`src/rtl/cpeta_adder.sv`:
```
// -----------------------------------------------------------------------------
// cpeta_adder
//
// Registered N-bit carry-predicting error-tolerant approximate adder.
//
// The sum is split in two parts that are evaluated in parallel:
//   * Lower K bits: error-tolerant, no carry chain. Scanning from bit K-1 down,
//     every bit above the first position where A and B are both 1 is the plain
//     XOR of the operands. That position and every bit below it are forced to 1.
//     If no such position exists, the lower part is the exact XOR.
//   * Upper N-K bits: exact addition of A[N-1:K] + B[N-1:K] plus a carry that
//     is predicted from bit K-1 alone (A[K-1] & B[K-1]). The carry-out is
//     dropped, so the result wraps modulo 2^N.
//
// One cycle of latency, one operation per cycle, no backpressure.
//
// Parameters:
//   N  operand / sum width, N >= 2
//   K  width of the approximate lower part, 1 <= K <= N-1
//
// Ports:
//   clk        rising-edge clock
//   rst_n      asynchronous active-low reset (clears sum and out_valid)
//   in_valid   A/B carry a valid operation this cycle
//   A, B       unsigned operands, N bits
//   sum        registered approximate sum, N bits (held while in_valid is low)
//   out_valid  sum holds the result of the operation captured on the last edge
// -----------------------------------------------------------------------------
module cpeta_adder #(
  parameter int N = 16,
  parameter int K = 9
) (
  input  logic         clk,
  input  logic         rst_n,
  input  logic         in_valid,
  input  logic [N-1:0] A,
  input  logic [N-1:0] B,
  output logic [N-1:0] sum,
  output logic         out_valid
);

  // Reject illegal geometries at elaboration time.
  generate
    if (N < 2) begin : gen_bad_n
      $error("cpeta_adder: N must be at least 2");
    end
    if (K < 1 || K > N - 1) begin : gen_bad_k
      $error("cpeta_adder: K must satisfy 1 <= K <= N-1");
    end
  endgenerate

  // ---------------------------------------------------------------------------
  // Lower part
  // ---------------------------------------------------------------------------
  logic [K-1:0] gen_bit;    // both operand bits set at this position
  logic [K-1:0] prop_bit;   // plain XOR of the operand bits
  logic [K:0]   hit_chain;  // 1 when a generate was seen at this bit or above
  logic [K-1:0] lsum_next;

  assign gen_bit  = A[K-1:0] & B[K-1:0];
  assign prop_bit = A[K-1:0] ^ B[K-1:0];

  // Nothing lies above bit K-1 within the lower part.
  assign hit_chain[K] = 1'b0;

  // The "seen a generate" flag flows downward from the MSB of the lower part.
  // It is an OR prefix, not a carry: no bit's value depends on a lower bit.
  generate
    for (genvar gi = 0; gi < K; gi++) begin : gen_lower
      assign hit_chain[gi] = hit_chain[gi+1] | gen_bit[gi];
      // Once the first generate is reached, this bit and all below it are 1;
      // above it the bit is the XOR. hit | xor covers both cases.
      assign lsum_next[gi] = hit_chain[gi] | prop_bit[gi];
    end
  endgenerate

  // ---------------------------------------------------------------------------
  // Carry prediction and upper part
  // ---------------------------------------------------------------------------
  // Predicted carry looks only at bit K-1; lower bits never ripple upward.
  logic cp;
  assign cp = A[K-1] & B[K-1];

  logic [N-K-1:0] a_hi;
  logic [N-K-1:0] b_hi;
  logic [N-K-1:0] cp_ext;
  logic [N-K-1:0] usum_next;

  assign a_hi = A[N-1:K];
  assign b_hi = B[N-1:K];

  // Zero-extend cp without a replication, which would be zero-width when
  // the upper part is a single bit.
  always_comb begin
    cp_ext    = '0;
    cp_ext[0] = cp;
  end

  // Same-width addition truncates the carry-out, giving the modulo-2^N wrap.
  assign usum_next = a_hi + b_hi + cp_ext;

  logic [N-1:0] sum_next;
  assign sum_next = {usum_next, lsum_next};

  // ---------------------------------------------------------------------------
  // Output registers
  // ---------------------------------------------------------------------------
  logic [N-1:0] sum_reg;
  logic         out_valid_reg;

  always_ff @(posedge clk or negedge rst_n) begin
    if (!rst_n) begin
      sum_reg       <= '0;
      out_valid_reg <= 1'b0;
    end else begin
      out_valid_reg <= in_valid;
      // sum only updates on a valid operation; otherwise it holds.
      if (in_valid) begin
        sum_reg <= sum_next;
      end
    end
  end

  assign sum       = sum_reg;
  assign out_valid = out_valid_reg;

endmodule

```
`config.mk`:
```
export PLATFORM = asap7
export DESIGN_NAME = cpeta_adder
export DESIGN_NICKNAME = d
export VERILOG_FILES = /design/src/rtl/cpeta_adder.sv
export SDC_FILE = /design/constraint.sdc
export NUM_CORES = 1
export LEC_CHECK = 0
export BUFFER_PORTS_ARGS = -buffer_cell BUFx2_ASAP7_75t_R
export CAP_MARGIN = 20
export CORE_MARGIN = 1
export CORE_UTILIZATION = 50
export CORNER = BC
export DETAILED_ROUTE_END_ITERATION = 10
export GPL_TIMING_DRIVEN = 0
export PLACE_DENSITY = 0.87
export SLEW_MARGIN = 25
export SYNTH_ARGS = -nofsm -noshare
export SYNTH_HDL_FRONTEND = slang
export SYNTH_SLANG_ARGS = --single-unit
export TNS_END_PERCENT = 1
```
`constraint.sdc`:
```
# times in ps, capacitances in fF
create_clock -name clk -period 480 [get_ports clk]
set_input_delay 48 -clock clk [delete_from_list [all_inputs] [get_ports clk]]
set_output_delay 48 -clock clk [all_outputs]
set_load 0.5 [all_outputs]
```
`asap7_excerpts/config.mk`:
```
# From asap7/config.mk (excerpt)
# The design's config.mk overrides what is set with ?=.
export DONT_USE_CELLS          = *x1p*_ASAP7* *xp*_ASAP7*
export DONT_USE_CELLS          += SDF* ICG*
export IO_PLACER_H             ?= M4
export IO_PLACER_V             ?= M5
export MIN_ROUTING_LAYER       ?= M2
export MIN_CLK_ROUTING_LAYER   ?= M4
export MAX_ROUTING_LAYER       ?= M7
```
`asap7_excerpts/tech.lef`:
```
# From asap7/lef/asap7_tech_1x_201209.lef (excerpt)
LAYER M1
  TYPE ROUTING ;
  DIRECTION VERTICAL ;
  PITCH 0.036 ;
  WIDTH 0.018 ;
END M1
LAYER M2
  TYPE ROUTING ;
  DIRECTION HORIZONTAL ;
  WIDTH 0.018 ;
  PITCH 0.045 0.036 ;
END M2
LAYER M3
  TYPE ROUTING ;
  DIRECTION VERTICAL ;
  PITCH 0.036 ;
  WIDTH 0.018 ;
END M3
LAYER M4
  TYPE ROUTING ;
  DIRECTION HORIZONTAL ;
  PITCH 0.048 ;
  WIDTH 0.024 ;
END M4
LAYER M5
  TYPE ROUTING ;
  DIRECTION VERTICAL ;
  PITCH 0.048 ;
  WIDTH 0.024 ;
END M5
LAYER M6
  TYPE ROUTING ;
  DIRECTION HORIZONTAL ;
  PITCH 0.064 ;
  WIDTH 0.032 ;
END M6
LAYER M7
  TYPE ROUTING ;
  DIRECTION VERTICAL ;
  PITCH 0.064 ;
  WIDTH 0.032 ;
  TYPE ROUTING ;
  DIRECTION VERTICAL ;
END M7
# From asap7/lef/asap7sc7p5t_28_R_1x_220121a.lef (excerpt)
SITE asap7sc7p5t
  CLASS CORE ;
  SIZE 0.054 BY 0.270 ;
END asap7sc7p5t
```
`asap7_excerpts/setRC.tcl`:
```
# From asap7/setRC.tcl (excerpt)
# kohm/um and fF/um, for estimates until the routed wires are extracted.
set_layer_rc -layer M2 -resistance 4.62311E-02 -capacitance 1.84542E-01
set_layer_rc -layer M3 -resistance 3.63251E-02 -capacitance 1.53955E-01
set_layer_rc -layer M4 -resistance 2.03083E-02 -capacitance 1.89434E-01
set_layer_rc -layer M5 -resistance 1.93005E-02 -capacitance 1.71593E-01
set_layer_rc -layer M6 -resistance 1.18619E-02 -capacitance 1.76146E-01
set_layer_rc -layer M7 -resistance 1.25311E-02 -capacitance 1.47030E-01
set_wire_rc -signal -resistance 3.23151E-02 -capacitance 1.73323E-01
set_wire_rc -clock -resistance 5.13971E-02 -capacitance 1.44549E-01
```
`asap7_excerpts/cells.lib`:
```
/* Excerpt of the cell library that the flow read, with its values unchanged. It holds, for a
   selection of cell families, the type with the most instances after synthesis of run 1. Some cells
   of the worst setup path after synthesis of run 1 are included. Delay tables are given for some
   arcs of that path. Where several tables fit an arc's edges, the slowest sets its delay; tables
   that set no delay on this path are left out. The other tables are samples, cut to their first
   index points. Units and nominal conditions, the same in each file, are given once. Everything
   else is left out. */
/* asap7/lib/NLDM/asap7sc7p5t_AO_RVT_FF_nldm_211120.lib.gz */
library (asap7sc7p5t_AO_RVT_FF_nldm_211120) {
  delay_model : table_lookup;
  capacitive_load_unit (1,ff);
  leakage_power_unit : "1pW";
  time_unit : "1ps";
  voltage_unit : "1V";
  input_threshold_pct_fall : 50;
  input_threshold_pct_rise : 50;
  nom_temperature : 0;
  nom_voltage : 0.77;
  output_threshold_pct_fall : 50;
  output_threshold_pct_rise : 50;
  slew_lower_threshold_pct_fall : 10;
  slew_lower_threshold_pct_rise : 10;
  slew_upper_threshold_pct_fall : 90;
  slew_upper_threshold_pct_rise : 90;
  operating_conditions (PVT_0P77V_0C) {
    process : 1;
    temperature : 0;
    voltage : 0.77;
  }
  lu_table_template (delay_template_7x7_x1) {
    variable_1 : input_net_transition;
    variable_2 : total_output_net_capacitance;
  }
  cell (AO21x1_ASAP7_75t_R) {
    area : 0.08748;
    pin (Y) {
      direction : output;
      function : "(A1 * A2) + (B)";
      max_capacitance : 46.08;
      timing () {
        related_pin : "B";
        timing_sense : positive_unate;
        timing_type : combinational;
        when : "(!A1 * A2)";
        cell_fall (delay_template_7x7_x1) {
          index_1 ("5, 10, 20, 40, 80, 160, 320");
          index_2 ("0.72, 1.44, 2.88, 5.76, 11.52, 23.04, 46.08");
          values ( \
            "14.9859, 17.1689, 20.9613, 27.8794, 41.2786, 67.9014, 121.083", \
            "16.1007, 18.2854, 22.0666, 28.9953, 42.4014, 69.0261, 122.209", \
            "18.1893, 20.3957, 24.1997, 31.1317, 44.5267, 71.1549, 124.335", \
            "21.4145, 23.7052, 27.5874, 34.5734, 48.0512, 74.688, 127.859", \
            "26.231, 28.6314, 32.6428, 39.769, 53.2913, 80.0352, 133.199", \
            "33.7709, 36.3984, 40.5847, 47.8101, 61.3779, 88.0961, 141.433", \
            "45.2899, 48.1824, 52.787, 60.49, 74.245, 101.124, 154.347" \
          );
        }
      }
    }
    pin (A1) {
      direction : input;
      capacitance : 0.620008;
    }
    pin (A2) {
      direction : input;
      capacitance : 0.634173;
    }
    pin (B) {
      direction : input;
      capacitance : 0.634463;
    }
  }
}
/* asap7/lib/NLDM/asap7sc7p5t_INVBUF_RVT_FF_nldm_220122.lib.gz */
library (asap7sc7p5t_INVBUF_RVT_FF_nldm_211120) {
  cell (INVx1_ASAP7_75t_R) {
    area : 0.04374;
    leakage_power () {
      value : 32.6162;
    }
    pin (Y) {
      direction : output;
      function : "!A";
      max_capacitance : 46.08;
    }
    pin (A) {
      direction : input;
      capacitance : 0.683716;
    }
  }
}
/* asap7/lib/NLDM/asap7sc7p5t_OA_RVT_FF_nldm_211120.lib.gz */
library (asap7sc7p5t_OA_RVT_FF_nldm_211120) {
  cell (OA21x2_ASAP7_75t_R) {
    area : 0.10206;
    leakage_power () {
      value : 118.393;
    }
    pin (Y) {
      direction : output;
      function : "(A1 * B) + (A2 * B)";
      max_capacitance : 92.16;
    }
    pin (A1) {
      direction : input;
      capacitance : 0.618357;
    }
    pin (A2) {
      direction : input;
      capacitance : 0.64849;
    }
    pin (B) {
      direction : input;
      capacitance : 0.636321;
    }
  }
}
/* asap7/lib/NLDM/asap7sc7p5t_SIMPLE_RVT_FF_nldm_211120.lib.gz */
library (asap7sc7p5t_SIMPLE_RVT_FF_nldm_250407) {
  lu_table_template (delay_template_7x7) {
    variable_1 : input_net_transition;
    variable_2 : total_output_net_capacitance;
  }
  cell (NOR2x1_ASAP7_75t_R) {
    area : 0.08748;
    cell_leakage_power : 45.8729;
    leakage_power () {
      value : 45.8729;
    }
    pin (Y) {
      direction : output;
      function : "(!A * !B)";
      max_capacitance : 46.08;
    }
    pin (A) {
      direction : input;
      capacitance : 1.08944;
    }
    pin (B) {
      direction : input;
      capacitance : 1.10419;
    }
  }
  cell (XNOR2x2_ASAP7_75t_R) {
    area : 0.16038;
    cell_leakage_power : 154.365;
    leakage_power () {
      value : 154.365;
    }
    pin (Y) {
      direction : output;
      function : "(A * B) + (!A * !B)";
      max_capacitance : 92.16;
      timing () {
        related_pin : "A";
        timing_sense : non_unate;
        timing_type : combinational;
        cell_rise (delay_template_7x7) {
          index_1 ("5, 10, 20, 40, 80, 160, 320");
          index_2 ("1.44, 2.88, 5.76, 11.52, 23.04, 46.08, 92.16");
          values ( \
            "20.7353, 23.0027, 27.0735, 34.8093, 50.057, 80.4482, 141.163", \
            "21.8907, 24.1635, 28.2302, 35.9698, 51.2082, 81.6053, 142.325", \
            "23.9129, 26.1828, 30.26, 37.9975, 53.2424, 83.6396, 144.36", \
            "26.8231, 29.0927, 33.1683, 40.911, 56.1569, 86.5518, 147.274", \
            "31.0096, 33.2846, 37.3655, 45.1078, 60.3724, 90.7595, 151.457", \
            "37.1066, 39.3993, 43.4907, 51.2607, 66.5124, 96.9251, 157.647", \
            "45.9423, 48.2674, 52.3752, 60.1464, 75.4276, 105.762, 166.506" \
          );
        }
      }
    }
    pin (A) {
      direction : input;
      capacitance : 1.08224;
    }
    pin (B) {
      direction : input;
      capacitance : 1.01434;
    }
  }
}
/* asap7/lib/NLDM/asap7sc7p5t_SEQ_RVT_FF_nldm_220123.lib */
library (asap7sc7p5t_SEQ_RVT_FF_nldm_220123) {
  power_lut_template (passive_power_template_7x1) {
    variable_1 : input_transition_time;
  }
  cell (DFFASRHQNx1_ASAP7_75t_R) {
    area : 0.37908;
    leakage_power () {
      value : 190.671;
    }
    pin (QN) {
      direction : output;
      function : "IQN";
      max_capacitance : 46.08;
    }
    pin (CLK) {
      direction : input;
      capacitance : 0.503152;
      internal_power () {
        when : "(!D * !RESETN * !SETN * !QN)";
        rise_power (passive_power_template_7x1) {
          index_1 ("5, 10, 20");
          values ( \
            "0.3345, 0.32966, 0.324972" \
          );
        }
      }
    }
    pin (D) {
      direction : input;
      capacitance : 0.623429;
    }
    pin (RESETN) {
      direction : input;
      capacitance : 0.802909;
    }
    pin (SETN) {
      direction : input;
      capacitance : 1.16446;
    }
    ff (IQN,IQNN) {
      clear : "!SETN";
      clocked_on : "CLK";
      next_state : "!D";
      preset : "!RESETN";
    }
  }
}
```
Cells and area after synthesis of run 1, for the excerpt's cell types.
Cells by type: INVx1 (count 21, area 0.919 µm²); DFFASRHQNx1 (count 17, area 6.444 µm²); OA21x2 (count 8, area 0.816 µm²); NOR2x1 (count 6, area 0.525 µm²); XNOR2x2 (count 5, area 0.802 µm²); AO21x1 (count 4, area 0.350 µm²); other types (26) (count 49, area 6.124 µm²); total (count 110, area 15.980 µm²).

Slew, load and delay along the worst setup path after synthesis of run 1. No wires, ideal clock.

Kind: input port to flip-flop. Arrival at the input port: 48.0 ps.

Arc by arc: AND2x2 (pins A to Y, edges fall to fall, slew at the input 0.0 ps, load capacitance 1.84 fF, cell delay 13.7 ps); INVx1 (pins A to Y, edges fall to rise, slew at the input 8.2 ps, load capacitance 1.65 fF, cell delay 8.7 ps); FAx1 (pins CI to CON, edges rise to fall, slew at the input 12.1 ps, load capacitance 2.73 fF, cell delay 21.5 ps); FAx1 (pins CI to CON, edges fall to rise, slew at the input 35.1 ps, load capacitance 1.77 fF, cell delay 28.1 ps); INVx1 (pins A to Y, edges rise to fall, slew at the input 40.4 ps, load capacitance 0.63 fF, cell delay 8.9 ps); AO21x1 (pins B to Y, edges fall to fall, slew at the input 11.4 ps, load capacitance 1.00 fF, cell delay 17.3 ps); AO22x1 (pins B1 to Y, edges fall to fall, slew at the input 8.5 ps, load capacitance 1.08 fF, cell delay 20.1 ps); XNOR2x2 (pins A to Y, edges fall to rise, slew at the input 9.9 ps, load capacitance 0.63 fF, cell delay 20.6 ps); AO21x1 (pins A2 to Y, edges rise to rise, slew at the input 6.6 ps, load capacitance 0.62 fF, cell delay 12.5 ps).

Data arrival time: 199.5 ps. Required time: 465.3 ps. Slack: 265.8 ps.

==> flow_metrics.py, run 1 <==
metrics = {
    "final_layout": {
        "stdcell_count": 221,
        "fillCellCount": 169,
        "multi_input_area_um2": 8.27,
        "largest_reg_flops": 16,
        "finalNetCount": 219,
        "post-route-cell-area_um2": 21.9,
        "drive_gt1_share_pct": 50.3,
        "diodes": 0,
        "regArea_um2": 6.44,
        "area.growth.synth_to_final_pct": 36.8,
    },
    "clock_network": {
        "cts-root-buf": "BUFx2",
        "htreeDepth": 1,
        "clk-insertion-delay-late_ps": 32,
        "cts_resized": 0,
        "cts_buffers": 3,
        "clock_path_buffers": 2,
        "clkSinkCount": 17,
        "cts_tree": "done",
        "path_clk_slew_ps": 20,
        "hold_buffers": 0,
        "postCtsSetupRepairBufs": 0,
    },
    "pwr": {
        "pwr-share-comb_pct": 37.2,
        "ir_drop_mv": 2.65,
        "switchingPower_w": 0.0000408,
        "leakage_nw": 11.5,
        "pwr_density_cell_mw_per_mm2": 6090,
        "seqPwrFrac_pct": 42.4,
        "p_int_w": 0.0000922,
        "power.share.switching_pct": 30.7,
        "clkPwrFrac_pct": 20.4,
    },
    "grt": {
        "grt_usage_pct": 7.04,
        "grt_start_max_net_pins": 18,
        "grt_pass1_vias": 1291,
        "grt_overflow": 0,
        "grt_pass1_wl_um": 530,
    },
    "yosys": {
        "synth_area_leaders": "DFFASRHQNx1 (40%), INVx1 (5.7%), OA21x2 (5.1%)",
        "synth_commonest_cells": "INVx1 (21), DFFASRHQNx1 (17), OA21x2 (8)",
        "yosysUniqueCellTypes": 32,
        "synthArstFlopShare_pct": 100,
        "synthMostInstantiatedCell": "INVx1",
        "synth_flop_cell": "DFFASRHQNx1",
        "synthCells": 110,
        "synth_area_um2": 16.0,
        "ys_seq_area_share_pct": 40.3,
        "synth_top_area_cell": "DFFASRHQNx1",
        "syn-mean-instance-area_um2": 0.145,
        "synth_top_area_share_pct": 40.3,
        "ys_warn_count": 1,
        "synth-seq-cells": 17,
    },
    "flow_run": {
        "drv_cap": 0,
    },
    "sta": {
        "post-route-min-period_ps": 203,
        "setup_viol": 0,
        "fin_crit_sh_pct": 42.3,
        "slew_headroom_pct": 83.4,
        "finalHoldViolCount": 0,
        "skew_ps": 0,
        "slew_viol_final": 0,
        "fin_setup_tns_ps": 0,
        "grt_setup_unrepaired": "no",
        "tightestPinTransition_ps": 53.2,
        "max_freq_mhz": 4920,
    },
    "detailed_routing": {
        "drt_pass1_iterations": 2,
        "wl_m2_um": 96,
        "dr_total_vias": 1234,
        "wirelength_um": 320,
        "routed-wl-m3_um": 158,
        "wire_per_inst_um": 1.45,
        "wl_m4_um": 32,
        "drt_iter0_drc": 9,
        "ant_nets": 0,
        "drc": 0,
        "routed_via_density": 5.58,
    },
    "worst_setup_path": {
        "crit_path_end_kind": "flop",
        "crit_buf_inv": 3,
        "r2r_start": "sum[11]",
        "cp.arrival_ps": 222,
        "critPathLaunch": "A[8]",
        "reg2reg_setup_slack_ps": 393,
        "startpoint_type": "input port",
        "path_cells": "BUFx2, AND2x2, INVx1, FAx1, FAx1, INVx1, AO21x1, AO22x1, XNOR2x2, AO21x1",
        "cpMaxStageDelayCell": "FAx1",
        "path_class": "in -> reg",
        "critical_path_required_ps": 499,
        "cp_top_family": "compound AO/OA/AOI/OAI gates",
        "worstPathMaxFanout": 3,
        "critPathMaxStageDelay_ps": 29,
    },
    "floorplan": {
        "row_count": 20,
        "die_area_um2": 58.6,
        "io_pins": 52,
        "die_width_um": 7.65,
        "core_um2": 30.3,
        "start_util_pct": 52.7,
        "dieHeight_um": 7.65,
    },
    "place": {
        "placedCellCount": 217,
        "gp_congestion": 0.474,
        "placed_area_um2": 21.6,
        "place_hpwl_um": 274,
        "portBuffers": 51,
    },
    "min_path": {
        "holdCritStartpoint": "in_valid",
        "hold_path.class": "in -> reg",
    },
    "run_status": {
        "run_status": "complete, no violations",
    },
}
==> final timing paths <==
check	endpoint	cells past startpoint
max reg2reg	sum[11]	2
min in group asynchronous	sum[9]	1
max	sum[13]	10
max in group asynchronous	out_valid	1
min reg2reg	sum[1]	1
min	out_valid	1
==> layout make-up <==
type,count,area share [%]
multi-input cells,67,37.8
flip-flops and latches,17,29.5
repair buffers,51,17.0
well taps,40,5.34
inverters,22,4.47
tie cells,17,3.40
clock buffers,4,1.33
plain buffers,3,1.13
==> placed cells by master, fill, tap and decap left out, drive strengths merged <==
| master | netlist | layout |
|---|---|---|
| AND2 | 5 | 5 |
| AND3 | 1 | 1 |
| AND4 | 1 | 1 |
| AO21 | 7 | 7 |
| AO22 | 2 | 2 |
| AO221 | 1 | 1 |
| AO222 | 1 | 1 |
| AOI211 | 3 | 3 |
| AOI22 | 3 | 3 |
| AOI221 | 1 | 1 |
| BUF | 3 | 58 |
| DFFASRHQN | 17 | 17 |
| FA | 2 | 2 |
| INV | 22 | 22 |
| MAJ | 3 | 3 |
| NAND2 | 4 | 4 |
| NOR2 | 6 | 6 |
| OA21 | 8 | 8 |
| OA22 | 2 | 2 |
| OA221 | 1 | 1 |
| OR2 | 1 | 1 |
| OR3 | 1 | 1 |
| OR4 | 4 | 4 |
| OR5 | 1 | 1 |
| TIEHI | 1 | 17 |
| XNOR2 | 6 | 6 |
| XOR2 | 3 | 3 |
==> cells by family (layout without fill, tap and decap cells) <==
logic type | count (synthesis) | count (layout) | synth area share, %
compound gates | 29 | 29 | 23.4
buf+inv | 25 | 80 | 7.66
simple gates | 24 | 24 | 14.1
flops | 17 | 17 | 40.3
xor+xnor | 9 | 9 | 9.12
fa+ha+maj | 5 | 5 | 5.02
other cells | 1 | 17 | 0.274
==> layer usage <==
layer	part of all wire [%]	track usage, %
M2	30	12.7
M7	0	0
M4	10	2.19
M5	10	5.34
M6	0	0
M3	49	14.5
==> stage by stage <==
stage / hold slack, ps / total power, W / worst slack (ps) / util [%]
floorplan: 31.1 / 0.0000883 / 266 / -
global placement: 38.0 / 0.000107 / 245 / 71.1
detailed placement: 38.5 / 0.000108 / 243 / 71.1
CTS: 12.8 / 0.000134 / 277 / 72.1
global route: 11.4 / 0.000138 / 272 / 72.1
finish: 13.5 / 0.000133 / 277 / 72.1
==> power by group through the flow <==
stage | logic [W] | registers [W] | clock network (W)
after floorplan | 0.0000309 | 0.0000574 | 0
after global placement | 0.0000489 | 0.0000576 | 0
after detailed placement | 0.0000497 | 0.0000578 | 0
after CTS | 0.0000498 | 0.0000564 | 0.0000274
after global routing | 0.0000520 | 0.0000567 | 0.0000292
final | 0.0000495 | 0.0000564 | 0.0000271
(Power assumes the default switching activity.)
==> run 2, diff against run 1 <==
CORE_UTILIZATION = 49   (was 50)
PLACE_DENSITY = 0.86   (was 0.87)
clock period = 200 ps   (was 480 ps; I/O delays follow)
==> run 2 against run 1 <==
Via count increased by 1.6%; sequential share of layout area is 0.29 points lower; core utilization is essentially flat; die area increased by 1.5%; register-to-register slack lost 280 ps; first-iteration DRC count increased to 3.4 times the previous value; global-route usage hardly changed; routed wire length increased by 5.3%; cell count is 1.4% higher.
==> flow_metrics.py, run 2 (synthesis results as in run 1) <==
metrics = {
    "run_status": {
        "run_status": "complete, no violations",
    },
    "grt": {
        "grt_start_max_net_pins": 18,
        "grt_pass1_wl_um": 535,
        "grt_pass1_vias": 1287,
        "grt_overflow": 0,
        "grt_usage_pct": 7.08,
    },
    "clock_network": {
        "clock_path_buffers": 2,
        "cts_buffers": 3,
        "cts_resized": 0,
        "htreeDepth": 1,
        "clkSinkCount": 17,
        "clk-insertion-delay-late_ps": 31,
        "path_clk_slew_ps": 21,
        "cts_tree": "done",
        "cts-root-buf": "BUFx2",
    },
    "floorplan": {
        "dieHeight_um": 7.71,
        "core_um2": 30.6,
        "die_width_um": 7.71,
        "die_area_um2": 59.4,
        "row_count": 20,
        "start_util_pct": 52.2,
        "io_pins": 52,
    },
    "detailed_routing": {
        "drt_pass1_iterations": 2,
        "wl_m2_um": 95,
        "drt_iter0_drc": 31,
        "ant_nets": 0,
        "dr_total_vias": 1254,
        "wirelength_um": 337,
        "wire_per_inst_um": 1.50,
        "wl_m4_um": 36,
        "routed-wl-m3_um": 177,
        "routed_via_density": 5.60,
        "drc": 0,
    },
    "sta": {
        "finalHoldViolCount": 0,
        "skew_ps": 0,
        "tightestPinTransition_ps": 55.5,
        "slew_viol_final": 0,
        "post-route-min-period_ps": 178,
        "setup_viol": 0,
        "max_freq_mhz": 5620,
        "fin_crit_sh_pct": 88.9,
        "grt_setup_unrepaired": "no",
        "slew_headroom_pct": 82.7,
    },
    "final_layout": {
        "mostFrequentLayoutCell": "BUFx2",
        "largest_reg_flops": 16,
        "stdcell_count": 224,
        "final_cell_mix": "BUFx2 (59), INVx1 (21), DFFASRHQNx1 (17), TIEHIx1 (17), OA21x2 (8)",
        "finish.utilization_pct": 72.1,
        "drive_gt1_share_pct": 51.1,
        "diodes": 0,
        "area.growth.synth_to_final_pct": 38.1,
        "fillCellCount": 178,
        "finalNetCount": 222,
        "post-route-cell-area_um2": 22.1,
    },
    "worst_setup_path": {
        "crit_path_end_kind": "flop",
        "cp.arrival_ps": 197,
        "critical_path_required_ps": 219,
        "path_class": "in -> reg",
        "startpoint_type": "input port",
        "worstPathMaxFanout": 3,
    },
    "pwr": {
        "ir_drop_mv": 8.40,
        "leakage_nw": 11.7,
        "power_w": 0.000321,
        "pwr_density_cell_mw_per_mm2": 14500,
    },
    "place": {
        "portBuffers": 51,
        "gp_congestion": 0.465,
        "place_hpwl_um": 286,
        "placedCellCount": 217,
        "placed_area_um2": 21.6,
    },
    "min_path": {
        "hold_path.class": "in -> async",
    },
    "flow_run": {
        "drv_cap": 0,
    },
}
==> run 2: cell count changes in the layout (fill, tap and decap cells not counted) <==
| cell | before | now |
|---|---|---|
| BUFx2 | 56 | 59 |
==> run 2: final cells by class <==
class | instances | area [um2] | area share [%]
multi-input combinational | 67 | 8.27 | 37.5
buffer | 3 | 0.248 | 1.12
tie | 17 | 0.744 | 3.37
sequential | 17 | 6.44 | 29.2
timing repair buffer | 54 | 3.94 | 17.8
clock buffer | 4 | 0.292 | 1.32
tap | 40 | 1.17 | 5.28
inverter | 22 | 0.977 | 4.43
==> run 2: stage by stage <==
stage          worst slack (ps)  hold WS, ps  TNS, ps
3_5_place_dp              -10.6         22.2    -17.3
5_1_grt                    20.2        0.920        0
6_report                   22.2         1.51        0
2_1_floorplan              13.8         3.10        0
4_1_cts                    23.0         2.02        0
3_3_place_gp              -7.07         22.2    -8.86
==> run 2: metal layers <==
metal | share of wire, % | up-vias | track usage (%)
M1 | - | 495 | -
M2 | 28 | 661 | 11.8
M3 | 53 | 72 | 16.1
M4 | 11 | 26 | 2.03
M5 | 8.3 | 0 | 4.51
M6 | 0 | 0 | 0
M7 | 0 | - | 0
==> run 2: where the power goes <==
group | switching (W) | leakage (nW) | internal [W] | total [W]
clock | 0.0000381 | 0.174 | 0.0000267 | 0.0000648
sequential | 0.00000767 | 2.11 | 0.000128 | 0.000135
combinational | 0.0000532 | 9.39 | 0.0000679 | 0.000121
==> run 2: worst max-delay path, stage by stage <==
cell and delay [ps]:
BUFx2 13, AND2x2 17, INVx1 10, FAx1 23
FAx1 30, INVx1 9, AO21x1 19, AO22x1 21
XNOR2x2 21, AO21x1 13
==> run 2: timing repair <==
| action | in CTS | in global routing |
|---|---|---|
| hold buffers | 3 | 0 |
| setup buffers | 0 | 0 |
| endpoints found under the setup margin | 0 | 0 |
| hold endpoints to repair | 18 | 0 |
==> run 2: path summary, 6_finish.rpt <==
check	startpoint	end	slack, ps	cells after the start
max reg2reg	sum[11]	sum[11]	113	2
min in group clk	B[0]	sum[0]	3	3
min reg2reg	sum[0]	sum[0]	39	1
min	rst_n	sum[9]	2	2
max in group asynchronous	rst_n	sum[0]	184	2
max	A[8]	sum[13]	22	10
